$ cat src/rtl/s_axi_write_response_gather_3to1_pkg.sv
// Shared constants for the 3-to-1 SLR write-response gather block.
package s_axi_write_response_gather_3to1_pkg;

    localparam int NUM_SLR = 3;

    // AXI BRESP encodings, ordered so that a larger code is a worse outcome
    localparam logic [1:0] AXI_RESP_OKAY   = 2'd0;
    localparam logic [1:0] AXI_RESP_EXOKAY = 2'd1;
    localparam logic [1:0] AXI_RESP_SLVERR = 2'd2;
    localparam logic [1:0] AXI_RESP_DECERR = 2'd3;

    // Worst-of-two response; relies on the numeric ordering of the encodings
    function automatic logic [1:0] resp_max(input logic [1:0] a, input logic [1:0] b);
        return (a > b) ? a : b;
    endfunction

endpackage

$ cat src/rtl/s_axi_write_response_gather_3to1_if.sv
// B-channel bundle: three per-SLR response inputs, one merged host output.
interface s_axi_write_response_gather_3to1_if;

    logic       s_axi_control_BVALID_slr_0;
    logic       s_axi_control_BVALID_slr_1;
    logic       s_axi_control_BVALID_slr_2;
    logic       s_axi_control_BREADY_slr_0;
    logic       s_axi_control_BREADY_slr_1;
    logic       s_axi_control_BREADY_slr_2;
    logic [1:0] s_axi_control_BRESP_slr_0;
    logic [1:0] s_axi_control_BRESP_slr_1;
    logic [1:0] s_axi_control_BRESP_slr_2;
    logic       s_axi_control_BVALID;
    logic       s_axi_control_BREADY;
    logic [1:0] s_axi_control_BRESP;
    logic       resp_mismatch;

    // Gather block's view
    modport slave (
        input  s_axi_control_BVALID_slr_0, s_axi_control_BVALID_slr_1, s_axi_control_BVALID_slr_2,
        input  s_axi_control_BRESP_slr_0, s_axi_control_BRESP_slr_1, s_axi_control_BRESP_slr_2,
        output s_axi_control_BREADY_slr_0, s_axi_control_BREADY_slr_1, s_axi_control_BREADY_slr_2,
        output s_axi_control_BVALID, s_axi_control_BRESP, resp_mismatch,
        input  s_axi_control_BREADY
    );

    // SLR/host side view
    modport master (
        output s_axi_control_BVALID_slr_0, s_axi_control_BVALID_slr_1, s_axi_control_BVALID_slr_2,
        output s_axi_control_BRESP_slr_0, s_axi_control_BRESP_slr_1, s_axi_control_BRESP_slr_2,
        input  s_axi_control_BREADY_slr_0, s_axi_control_BREADY_slr_1, s_axi_control_BREADY_slr_2,
        input  s_axi_control_BVALID, s_axi_control_BRESP, resp_mismatch,
        output s_axi_control_BREADY
    );

endinterface

$ cat src/rtl/s_axi_write_response_gather_3to1_resp_fifo.sv
// Per-SLR response buffer: DEPTH x 2-bit FIFO with registered occupancy and ready.
module resp_fifo #(
    parameter int DEPTH = 4,
    parameter int AW    = 2
) (
    input  logic       i_clk,
    input  logic       i_rst,
    input  logic       i_valid,
    input  logic [1:0] i_data,
    output logic       o_ready,
    input  logic       i_pop,
    output logic [1:0] o_head,
    output logic       o_nempty
);

    localparam logic [AW:0] FULL = (AW+1)'(DEPTH);

    logic [1:0]    r_mem [DEPTH];
    logic [AW-1:0] r_wptr;
    logic [AW-1:0] r_rptr;
    logic [AW:0]   r_count;
    logic          r_ready;
    logic          w_push;
    logic          w_pop;
    logic [AW:0]   w_count_nxt;

    // Ready is a register, so a full FIFO refuses a push even while it is being popped
    assign w_push = i_valid & r_ready;
    assign w_pop  = i_pop & (r_count != '0);

    // Next occupancy; simultaneous push and pop leave it unchanged
    always_comb begin
        w_count_nxt = r_count;
        case ({w_push, w_pop})
            2'b10:   w_count_nxt = r_count + (AW+1)'(1);
            2'b01:   w_count_nxt = r_count - (AW+1)'(1);
            default: w_count_nxt = r_count;
        endcase
    end

    // Pointers, occupancy and ready; ready held low while in reset
    always_ff @(posedge i_clk) begin
        if (i_rst) begin
            r_wptr  <= '0;
            r_rptr  <= '0;
            r_count <= '0;
            r_ready <= 1'b0;
        end else begin
            if (w_push) r_wptr <= r_wptr + AW'(1);
            if (w_pop)  r_rptr <= r_rptr + AW'(1);
            r_count <= w_count_nxt;
            r_ready <= (w_count_nxt != FULL);
        end
    end

    // Storage is not reset; stale entries are unreachable once pointers clear
    always_ff @(posedge i_clk) begin
        if (w_push) r_mem[r_wptr] <= i_data;
    end

    assign o_ready  = r_ready;
    assign o_head   = r_mem[r_rptr];
    assign o_nempty = (r_count != '0);

endmodule

$ cat src/rtl/s_axi_write_response_gather_3to1.sv
// Gathers one B response from each of three SLRs into a single host response.
module s_axi_write_response_gather_3to1
    import s_axi_write_response_gather_3to1_pkg::*;
#(
    parameter int FIFO_DEPTH = 4,
    parameter int FIFO_AW    = 2
) (
    input  logic                                ap_clk,
    input  logic                                reset,
    s_axi_write_response_gather_3to1_if.slave   bus
);

    logic [NUM_SLR-1:0]       w_slr_valid;
    logic [NUM_SLR-1:0]       w_slr_ready;
    logic [NUM_SLR-1:0][1:0]  w_slr_resp;
    logic [NUM_SLR-1:0][1:0]  w_head;
    logic [NUM_SLR-1:0]       w_nempty;
    logic                     w_bvalid;
    logic [1:0]               w_bresp;
    logic                     w_pop;
    logic                     w_heads_differ;
    logic                     r_mismatch;

    assign w_slr_valid = {bus.s_axi_control_BVALID_slr_2,
                          bus.s_axi_control_BVALID_slr_1,
                          bus.s_axi_control_BVALID_slr_0};
    assign w_slr_resp  = {bus.s_axi_control_BRESP_slr_2,
                          bus.s_axi_control_BRESP_slr_1,
                          bus.s_axi_control_BRESP_slr_0};

    assign bus.s_axi_control_BREADY_slr_0 = w_slr_ready[0];
    assign bus.s_axi_control_BREADY_slr_1 = w_slr_ready[1];
    assign bus.s_axi_control_BREADY_slr_2 = w_slr_ready[2];

    // One buffer per SLR, all popped by the same merged handshake
    for (genvar g = 0; g < NUM_SLR; g++) begin : g_slr
        resp_fifo #(
            .DEPTH (FIFO_DEPTH),
            .AW    (FIFO_AW)
        ) u_fifo (
            .i_clk    (ap_clk),
            .i_rst    (reset),
            .i_valid  (w_slr_valid[g]),
            .i_data   (w_slr_resp[g]),
            .o_ready  (w_slr_ready[g]),
            .i_pop    (w_pop),
            .o_head   (w_head[g]),
            .o_nempty (w_nempty[g])
        );
    end

    // Merged response exists only once every SLR has answered; report the worst code
    assign w_bvalid       = &w_nempty;
    assign w_bresp        = resp_max(resp_max(w_head[0], w_head[1]), w_head[2]);
    assign w_pop          = w_bvalid & bus.s_axi_control_BREADY;
    assign w_heads_differ = (w_head[0] != w_head[1]) | (w_head[1] != w_head[2]);

    // Sticky flag for any popped triple whose SLR codes disagree
    always_ff @(posedge ap_clk) begin
        if (reset) r_mismatch <= 1'b0;
        else if (w_pop && w_heads_differ) r_mismatch <= 1'b1;
    end

    assign bus.s_axi_control_BVALID = w_bvalid;
    assign bus.s_axi_control_BRESP  = w_bresp;
    assign bus.resp_mismatch        = r_mismatch;

endmodule

$ cat src/flat_wrapper.sv
// flat-port wrapper written by rule: the top's interface ports become plain ports
module s_axi_write_response_gather_3to1_flat import s_axi_write_response_gather_3to1_pkg::*;
#(
    parameter int FIFO_DEPTH = 4,
    parameter int FIFO_AW    = 2
)
  (ap_clk, reset, bus_s_axi_control_BVALID_slr_0, bus_s_axi_control_BVALID_slr_1, bus_s_axi_control_BVALID_slr_2, bus_s_axi_control_BRESP_slr_0, bus_s_axi_control_BRESP_slr_1, bus_s_axi_control_BRESP_slr_2, bus_s_axi_control_BREADY_slr_0, bus_s_axi_control_BREADY_slr_1, bus_s_axi_control_BREADY_slr_2, bus_s_axi_control_BVALID, bus_s_axi_control_BRESP, bus_resp_mismatch, bus_s_axi_control_BREADY);
  s_axi_write_response_gather_3to1_if bus_i ();
  input  logic ap_clk;
  input  logic reset;
  input wire logic [$bits(bus_i.s_axi_control_BVALID_slr_0)-1:0] bus_s_axi_control_BVALID_slr_0;
  input wire logic [$bits(bus_i.s_axi_control_BVALID_slr_1)-1:0] bus_s_axi_control_BVALID_slr_1;
  input wire logic [$bits(bus_i.s_axi_control_BVALID_slr_2)-1:0] bus_s_axi_control_BVALID_slr_2;
  input wire logic [$bits(bus_i.s_axi_control_BRESP_slr_0)-1:0] bus_s_axi_control_BRESP_slr_0;
  input wire logic [$bits(bus_i.s_axi_control_BRESP_slr_1)-1:0] bus_s_axi_control_BRESP_slr_1;
  input wire logic [$bits(bus_i.s_axi_control_BRESP_slr_2)-1:0] bus_s_axi_control_BRESP_slr_2;
  output wire logic [$bits(bus_i.s_axi_control_BREADY_slr_0)-1:0] bus_s_axi_control_BREADY_slr_0;
  output wire logic [$bits(bus_i.s_axi_control_BREADY_slr_1)-1:0] bus_s_axi_control_BREADY_slr_1;
  output wire logic [$bits(bus_i.s_axi_control_BREADY_slr_2)-1:0] bus_s_axi_control_BREADY_slr_2;
  output wire logic [$bits(bus_i.s_axi_control_BVALID)-1:0] bus_s_axi_control_BVALID;
  output wire logic [$bits(bus_i.s_axi_control_BRESP)-1:0] bus_s_axi_control_BRESP;
  output wire logic [$bits(bus_i.resp_mismatch)-1:0] bus_resp_mismatch;
  input wire logic [$bits(bus_i.s_axi_control_BREADY)-1:0] bus_s_axi_control_BREADY;
  assign bus_i.s_axi_control_BVALID_slr_0 = bus_s_axi_control_BVALID_slr_0;
  assign bus_i.s_axi_control_BVALID_slr_1 = bus_s_axi_control_BVALID_slr_1;
  assign bus_i.s_axi_control_BVALID_slr_2 = bus_s_axi_control_BVALID_slr_2;
  assign bus_i.s_axi_control_BRESP_slr_0 = bus_s_axi_control_BRESP_slr_0;
  assign bus_i.s_axi_control_BRESP_slr_1 = bus_s_axi_control_BRESP_slr_1;
  assign bus_i.s_axi_control_BRESP_slr_2 = bus_s_axi_control_BRESP_slr_2;
  assign bus_s_axi_control_BREADY_slr_0 = bus_i.s_axi_control_BREADY_slr_0;
  assign bus_s_axi_control_BREADY_slr_1 = bus_i.s_axi_control_BREADY_slr_1;
  assign bus_s_axi_control_BREADY_slr_2 = bus_i.s_axi_control_BREADY_slr_2;
  assign bus_s_axi_control_BVALID = bus_i.s_axi_control_BVALID;
  assign bus_s_axi_control_BRESP = bus_i.s_axi_control_BRESP;
  assign bus_resp_mismatch = bus_i.resp_mismatch;
  assign bus_i.s_axi_control_BREADY = bus_s_axi_control_BREADY;
  s_axi_write_response_gather_3to1 #(.FIFO_DEPTH(FIFO_DEPTH), .FIFO_AW(FIFO_AW)) u_core (.ap_clk(ap_clk), .reset(reset), .bus(bus_i));
endmodule
$ cat config.mk
export PLATFORM = asap7
export DESIGN_NAME = s_axi_write_response_gather_3to1_flat
export DESIGN_NICKNAME = d
export VERILOG_FILES = /design/src/rtl/s_axi_write_response_gather_3to1_pkg.sv /design/src/rtl/s_axi_write_response_gather_3to1_if.sv /design/src/rtl/s_axi_write_response_gather_3to1_resp_fifo.sv /design/src/rtl/s_axi_write_response_gather_3to1.sv /design/src/flat_wrapper.sv
export SDC_FILE = /design/constraint.sdc
export NUM_CORES = 1
export LEC_CHECK = 0
export ABC_AREA = 0
export BUFFER_PORTS_ARGS = -buffer_cell BUFx4_ASAP7_75t_R
export CAP_MARGIN = 20
export CORE_ASPECT_RATIO = 1.4
export CORE_MARGIN = 1.2
export CORE_UTILIZATION = 52
export CORNER = TC
export DETAILED_ROUTE_END_ITERATION = 16
export PLACE_DENSITY_LB_ADDON = 0.05
export SLEW_MARGIN = 25
export SYNTH_ARGS = -nofsm -noshare
export SYNTH_HDL_FRONTEND = slang
export SYNTH_SLANG_ARGS = --single-unit
$ cat constraint.sdc
# times in ps, capacitances in fF
create_clock -name ap_clk -period 850 [get_ports ap_clk]
set_clock_uncertainty 5 [all_clocks]
set_input_delay 127.5 -clock ap_clk [delete_from_list [all_inputs] [get_ports ap_clk]]
set_output_delay 127.5 -clock ap_clk [all_outputs]
set_load 1 [all_outputs]
# After elaboration in Yosys (flattened, before gate mapping)
# Memory sizes are Yosys's and may differ from the RTL's. A register that Yosys moved wholly into a read port is not among the register bits.
# Cells that the tools add are included.
# word_totals
n_memories,3
register_bits,25
wordCells,71
ramBits,24
# classes
n_eq_ne,11
order_cmp,2
n_bitwise,8
mux,17
add_sub_neg,12
reduce_logical,5
# mem_list
memory,words,word_bits,rd,rd_clocked_by_memory_dff,wr,line,rtl
u_core.g_slr[0].u_fifo.r_mem,4,2,1,1,1,s_axi_write_response_gather_3to1_resp_fifo.sv:18,logic [1:0] r_mem [DEPTH];
u_core.g_slr[1].u_fifo.r_mem,4,2,1,1,1,s_axi_write_response_gather_3to1_resp_fifo.sv:18,
u_core.g_slr[2].u_fifo.r_mem,4,2,1,1,1,s_axi_write_response_gather_3to1_resp_fifo.sv:18,
# op_table
operator,n
$pmux 3 s2,3
$mux 2,8
$add 2x1->2 const B,6
$add 3x1->3 const B,3
$ne 3x3->1 const B,3
$reduce_bool 3->1,3
$sub 3x1->3 const B,3
$and 1x1->1,7
$eq 2x1->1 const B,3
$eq 2x2->1 const B,3
$mux 1,6
$gt 2x2->1,2
$ne 2x2->1,2
$reduce_and 3->1,1
$logic_and 1x1->1,1
$or 1x1->1,1

# Depth between registers and ports, before layout
# Gate-level depths: netlist of run 1.
# depth
depth_word,7
mapped_depth,7
ltp_nobuf,5

# By module
# A second synthesis of run 1 with hierarchy kept.
# unflattened
hier_cells,325
hier_area_um2,41.976
# by_module_without_submodules
mod,cells_each,area_each_um2,n_inst,seq_area_each_um2
resp_fifo,102,13.297,3,5.249
s_axi_write_response_gather_3to1,19,2.085,1,0.292

# Worst setup path after synthesis of run 1
# OpenSTA, ideal clock, no wires.
# synth_path
kind,reg2out
startpoint,register (tool-made name)
endpoint,output port bus_s_axi_control_BRESP[0]
path_buffers,1
arrival_time_ps,217.5
stages_incl_launch_ff,7
slack_ps,500.0
path_cell_list,DFFHQNx1 -> BUFx2 -> NAND2x1 -> OA211x2 -> OR4x1 -> NAND2x1 -> AO221x1
# synth_rtl
item,line,rtl
end: declaration,flat_wrapper.sv:21,output wire logic [$bits(bus_i.s_axi_control_BRESP)-1:0] bus_s_axi_control_BRESP;

==> metrics.txt, run 1 <==
status finished clean; die height roughly 13 um; count leader, synth DFFHQNx1; reg2reg path depth 5; FF-to-FF Start u_core.g_slr[2].u_fifo.r_count[1]; share of cells above drive strength 1 28.93%; critical setup path kind flip-flop to output port; FF+latch count, synth 55; htree depth 2; Fillers just over 400; Ys Warns 1; Num CTS Buffers 5; Cell Rows 37; leakage between 30 and 40 nW; r2r setup slk 497 ps; Async SR Flop Fraction 0%; first-pass GRT wire length around 1.0 mm; Max Freq between 2 and 2.5 GHz; Slew @ Worst Pin 163.3 ps; Worst-path clk slew 51 ps; Final period util between 50% and 60%; max_slew headroom a little under 50%; Hold Violations, Final 0; drt via density ~6.4; clock buffer depth 2; RSZ-0062 raised after global routing false; WL/cell 1.505 um; critical path peak fanout 8; Hold Path Depth 2; DRC Markers 0; GRT M2 Usage a little over an eighth; largest cells by area after synthesis DFFHQNx1 (41%), NAND2x1 (8.3%), OA21x2 (6.3%), AND3x1 (4.3%), INVx1 (4.1%); Hold Startpoint u_core.g_slr[0].u_fifo.r_rptr[1]; area leader, netlist DFFHQNx1; hpwl dp between 400 and 500 um; Starting Density a little over half; P&R area growth vs syn 12.28%; Max Cap Viol 0; antenna fix cells 0; vias in the first global route between 2000 and 2500; register area share after synthesis slightly above 40%; power per cell area between 4000 and 5000 nW/um^2; GP Congestion approximately 0.54; Final Routed Wirelength around 590 um; Post-synth top cells DFFHQNx1 (55), NAND2x1 (37), INVx1 (36); Post-Layout Cell Count around 390; Worst EP required about 700 ps; Cells after Synth 300; post-CTS setup buffers 0; minimum clock period around 460 ps; DR pass1 iterations 2; Avg Cell Area, Syn approximately 0.13 um^2; startpoint type of the worst setup path flip-flop; WHS roughly 54 ps; Cell Area, Synth roughly 39 um^2; CORE AREA between 70 and 80 um^2; placed inst area 42.15 um^2; Clock Latency Late Sink around 61 ps; grt ovf 0; VDD IR max around 0.0011 V; Vias 2511; Non-Filler Cell Area, Final 43.59 um^2; Worst setup EP type output port; final net count approximately 330; PortBufs 18; M4 usage 1.617%; reg2reg end u_core.g_slr[1].u_fifo.r_count[0]; PostCTS Resize Cnt 0; Most used DFF post-synth DFFHQNx1; io pins 19; Hold Crit Class flip-flop to flip-flop; Post-CTS Hold Fix Bufs 0; largest net degree at the start of global routing 22; CTS tree built; antenna-violating nets left 0; die area 122.5 um^2; Pins Over Slew Limit 0; overall routing resource usage under 10%; DRT iter0 DRCs slightly above 60; clk sink count 55; M3 Use GR between 10% and 20%; GRT busiest layer M2; Post-Syn Nets roughly 310; setup tns final 0 ps; Netlist cell types 29; placed insts roughly 380; Setup violations, final 0; Synth top area share roughly 41%; Root Driver BUFx2; WP data arrival 323 ps; die width 9.702 um
==> report_power, final <==
group | switching (mW) | total [mW] | internal [mW]
sequential | 0.00763 | 0.0980 | 0.0904
clock | 0.0251 | 0.0593 | 0.0342
combinational | 0.0168 | 0.0404 | 0.0235
total | 0.0496 | 0.198 | 0.148
==> how the worst max path moves through the flow <==
stage                             start                                end  slack [ps]  cells past startpoint
6_report                      flip-flop         bus_s_axi_control_BRESP[0]         395                      6
2_1_floorplan                 flip-flop         bus_s_axi_control_BRESP[0]         500                      6
3_5_place_dp                  flip-flop         bus_s_axi_control_BRESP[0]         469                      6
4_1_cts                       flip-flop         bus_s_axi_control_BRESP[0]         394                      6
5_1_grt                       flip-flop         bus_s_axi_control_BRESP[0]         381                      6
3_3_place_gp   bus_s_axi_control_BREADY  u_core.g_slr[0].u_fifo.r_count[0]         471                      6
==> per-layer routing <==
metal	up-vias	wire length, um
M7	-	0
M6	0	0
M5	0	19
M4	21	32
M3	82	299
M2	1358	238
M1	1050	-
==> kinds of logic (layout without fill, tap and decap cells) <==
logic type / Yosys count / count (layout) / synth area share, %
simple gates: 128 / 128 / 30.34
compound gates: 61 / 61 / 17.42
xor+xnor: 12 / 12 / 5.145
flops: 55 / 55 / 41.31
buf+inv: 44 / 62 / 5.783
==> final cells by class <==
class / count / area [um^2] / area share (%)
Timing Repair Buffer: 18 / 1.837 / 4.214
Inverter: 36 / 1.575 / 3.612
Multi-Input combinational cell: 201 / 20.54 / 47.12
Tap cell: 74 / 2.158 / 4.950
Sequential cell: 55 / 16.04 / 36.79
Clock buffer: 8 / 1.443 / 3.311
==> critical path, cell delays in order (launching register included) <==
cell	delay [ps]
DFFHQNx1	88
NAND2x1	14
OA211x2	46
OR4x1	49
NAND2x1	14
AO221x1	27
BUFx4	24
==> layout by cell type (no fill, tap or decap), drive strengths merged <==
master,n
OA211,12
NAND2,37
AO33,1
OR2,8
AND4,12
OAI21,1
INV,36
OR5,3
OR3,16
AO21,11
AO22,1
OA31,1
AND3,21
AO221,1
XNOR2,12
OA21,24
NOR3,3
BUF,26
NOR2,14
AND2,9
DFFHQN,55
OR4,5
OAI22,3
OA22,2
AOI21,4
==> per-stage QoR <==
step / util [%] / total power, mW / worst slack [ps]
2_1_floorplan: - / 0.1359 / 500.0
3_3_place_gp: 58.31 / 0.1420 / 470.8
3_5_place_dp: 58.31 / 0.1422 / 468.5
4_1_cts: 60.31 / 0.1985 / 393.6
5_1_grt: 60.31 / 0.2037 / 380.8
6_report: 60.31 / 0.1977 / 394.7
Note: power is estimated with default switching activity, not from simulation.
==> inputs of run 2 (changes only) <==
- clock period: 850 -> 470 ps (I/O delays scaled with it)
==> metrics.txt, run 2 (same netlist as run 1, synthesis figures left out) <==
Pins Over Slew Limit 0 (unchanged); RSZ-0062 raised after global routing false; WP data arrival 321 ps (about the same); grt ovf 0 (unchanged); Hold Violations, Final 0 (unchanged); critical path peak fanout 8 (unchanged); antenna fix cells 0 (unchanged); die width 9.702 um (unchanged); Max Cap Viol 0 (unchanged); antenna-violating nets left 0 (unchanged); first-pass GRT wire length 957 um (-5.2%); M2 WL 225 um (-5.5%); io pins 19 (unchanged); max_slew headroom 47.75% (-1.2 points); Slew @ Worst Pin 167.2 ps (+3.938 ps); vias in the first global route 2323 (-2.6%); DRT iter0 DRCs 22 (-65%); DR pass1 iterations 3 (+1); Num CTS Buffers 5 (unchanged); P&R area growth vs syn 10.33%; slowest CP cell DFFHQNx1; WL/cell 1.437 um (-4.5%); minimum clock period a little under 400 ps; largest net degree at the start of global routing 22 (unchanged); WL M3 291 um (-2.7%); Post-Place Worst Slack 130.3 ps (-338.2 ps); Root Driver BUFx2; htree depth 2 (unchanged); GP Congestion 0.5240 (-2.1%); clk sink count 55 (unchanged); Final period util between 80% and 90%; critical setup path kind flip-flop to output port; Highest Signal Layer M5; Setup WS post-layout 73.11 ps (-321.6 ps); Max Freq 2.520 GHz; Starting Density 53.71% (unchanged); hpwl dp 431.9 um (-2.0%); clock buffer depth 2 (unchanged); CTS tree built; M4 wire len 25 um (-22%); Clock Latency Late Sink 59 ps (-2 ps); die area 122.5 um^2 (unchanged); PostCTS Resize Cnt 0 (unchanged); power per cell area 7340 nW/um^2 (+62%); DRC Markers 0 (unchanged); overall routing resource usage 5.801% (-0.35 points); CP most frequent cell NAND2x1; final net count 329 (unchanged); Post-CTS Hold Fix Bufs 0 (unchanged); die height 12.62 um (unchanged); PortBufs 18 (unchanged); commonest non-fill, non-tap cells in the layout DFFHQNx1 (55), NAND2x1 (37), INVx1 (36); crit-path max cell delay 87 ps (about the same); Setup violations, final 0 (unchanged); most common cell after layout, fill and taps aside DFFHQNx1; Worst-path clk slew 45 ps (-6 ps); Vias 2451 (-2.4%); post-CTS setup buffers 0 (unchanged); Final Routed Wirelength 562 um (-4.7%); Worst setup EP type output port; share of cells above drive strength 1 28.71% (-0.22 points); Hold Crit Class input pin to flip-flop; status finished clean; Worst EP required 395 ps (-323 ps); setup tns final 0 ps (unchanged); WHS 26.78 ps (-26.87 ps); CP cell instances NAND2x1 > OA211x2 > OR4x1 > NAND2x1 > AO221x1 > BUFx4; drt via density 6.269 (-2.1%); CORE AREA 72.29 um^2 (unchanged); startpoint type of the worst setup path flip-flop; leakage 36.23 nW (-3.5%); VDD IR max 0.001795 V (+63%); Cell Rows 37 (unchanged)
==> run 2: cell count changes in the layout (fill, tap and decap cells not counted) <==
cell    change
BUFx24      -2
BUFx4f      +1
==> run 2: worst paths after layout <==
check,endpoint,cells after the start,from,slack (ps)
worst max-delay path,bus_s_axi_control_BRESP[0],6,flip-flop,73
worst min-delay path,u_core.g_slr[1].u_fifo.r_count[2],2,reset,27
worst max register to register,u_core.g_slr[1].u_fifo.r_count[0],5,u_core.g_slr[2].u_fifo.r_count[0],123
worst min register to register,flip-flop,2,u_core.g_slr[2].u_fifo.r_rptr[1],53
==> run 2: layer usage <==
metal | vias up | track usage, %
M1 | 1048 | -
M2 | 1316 | 11.98
M3 | 70 | 12.16
M4 | 17 | 1.552
M5 | 0 | 2.459
M6 | 0 | 0
M7 | - | 0
==> run 2: cell type report <==
class | instances | area [um^2]
Tap cell | 74 | 2.158
Clock buffer | 7 | 0.6853
Inverter | 36 | 1.575
Sequential cell | 55 | 16.04
Fill cell | 402 | 29.45
Timing Repair Buffer | 18 | 1.837
Multi-Input combinational cell | 201 | 20.54
==> run 2: report_power, final <==
part	leakage, nW	internal, mW	switching (mW)
Sequential	12.2	0.163	0.0134
Combinational	23.2	0.0426	0.0302
Clock	0.784	0.0237	0.0411
Total	36.2	0.230	0.0846
==> run 2: critical path, delay by kind of cell (launching register included) <==
kind            cells  cell delay (ps)
compound gates      2               74
buf+inv             1               24
flops               1               87
simple gates        3               77
==> run 2: metrics by stage <==
step           area, um^2  utilization, %  instances  power (mW)
3_5_place_dp        42.15           58.31        384      0.2564
3_3_place_gp        42.15           58.31        384      0.2560
6_report            42.84           59.26        391      0.3144
5_1_grt             42.84           59.26        391      0.3240
4_1_cts             42.84           59.26        391      0.3162
2_1_floorplan       38.83               -        300      0.2457
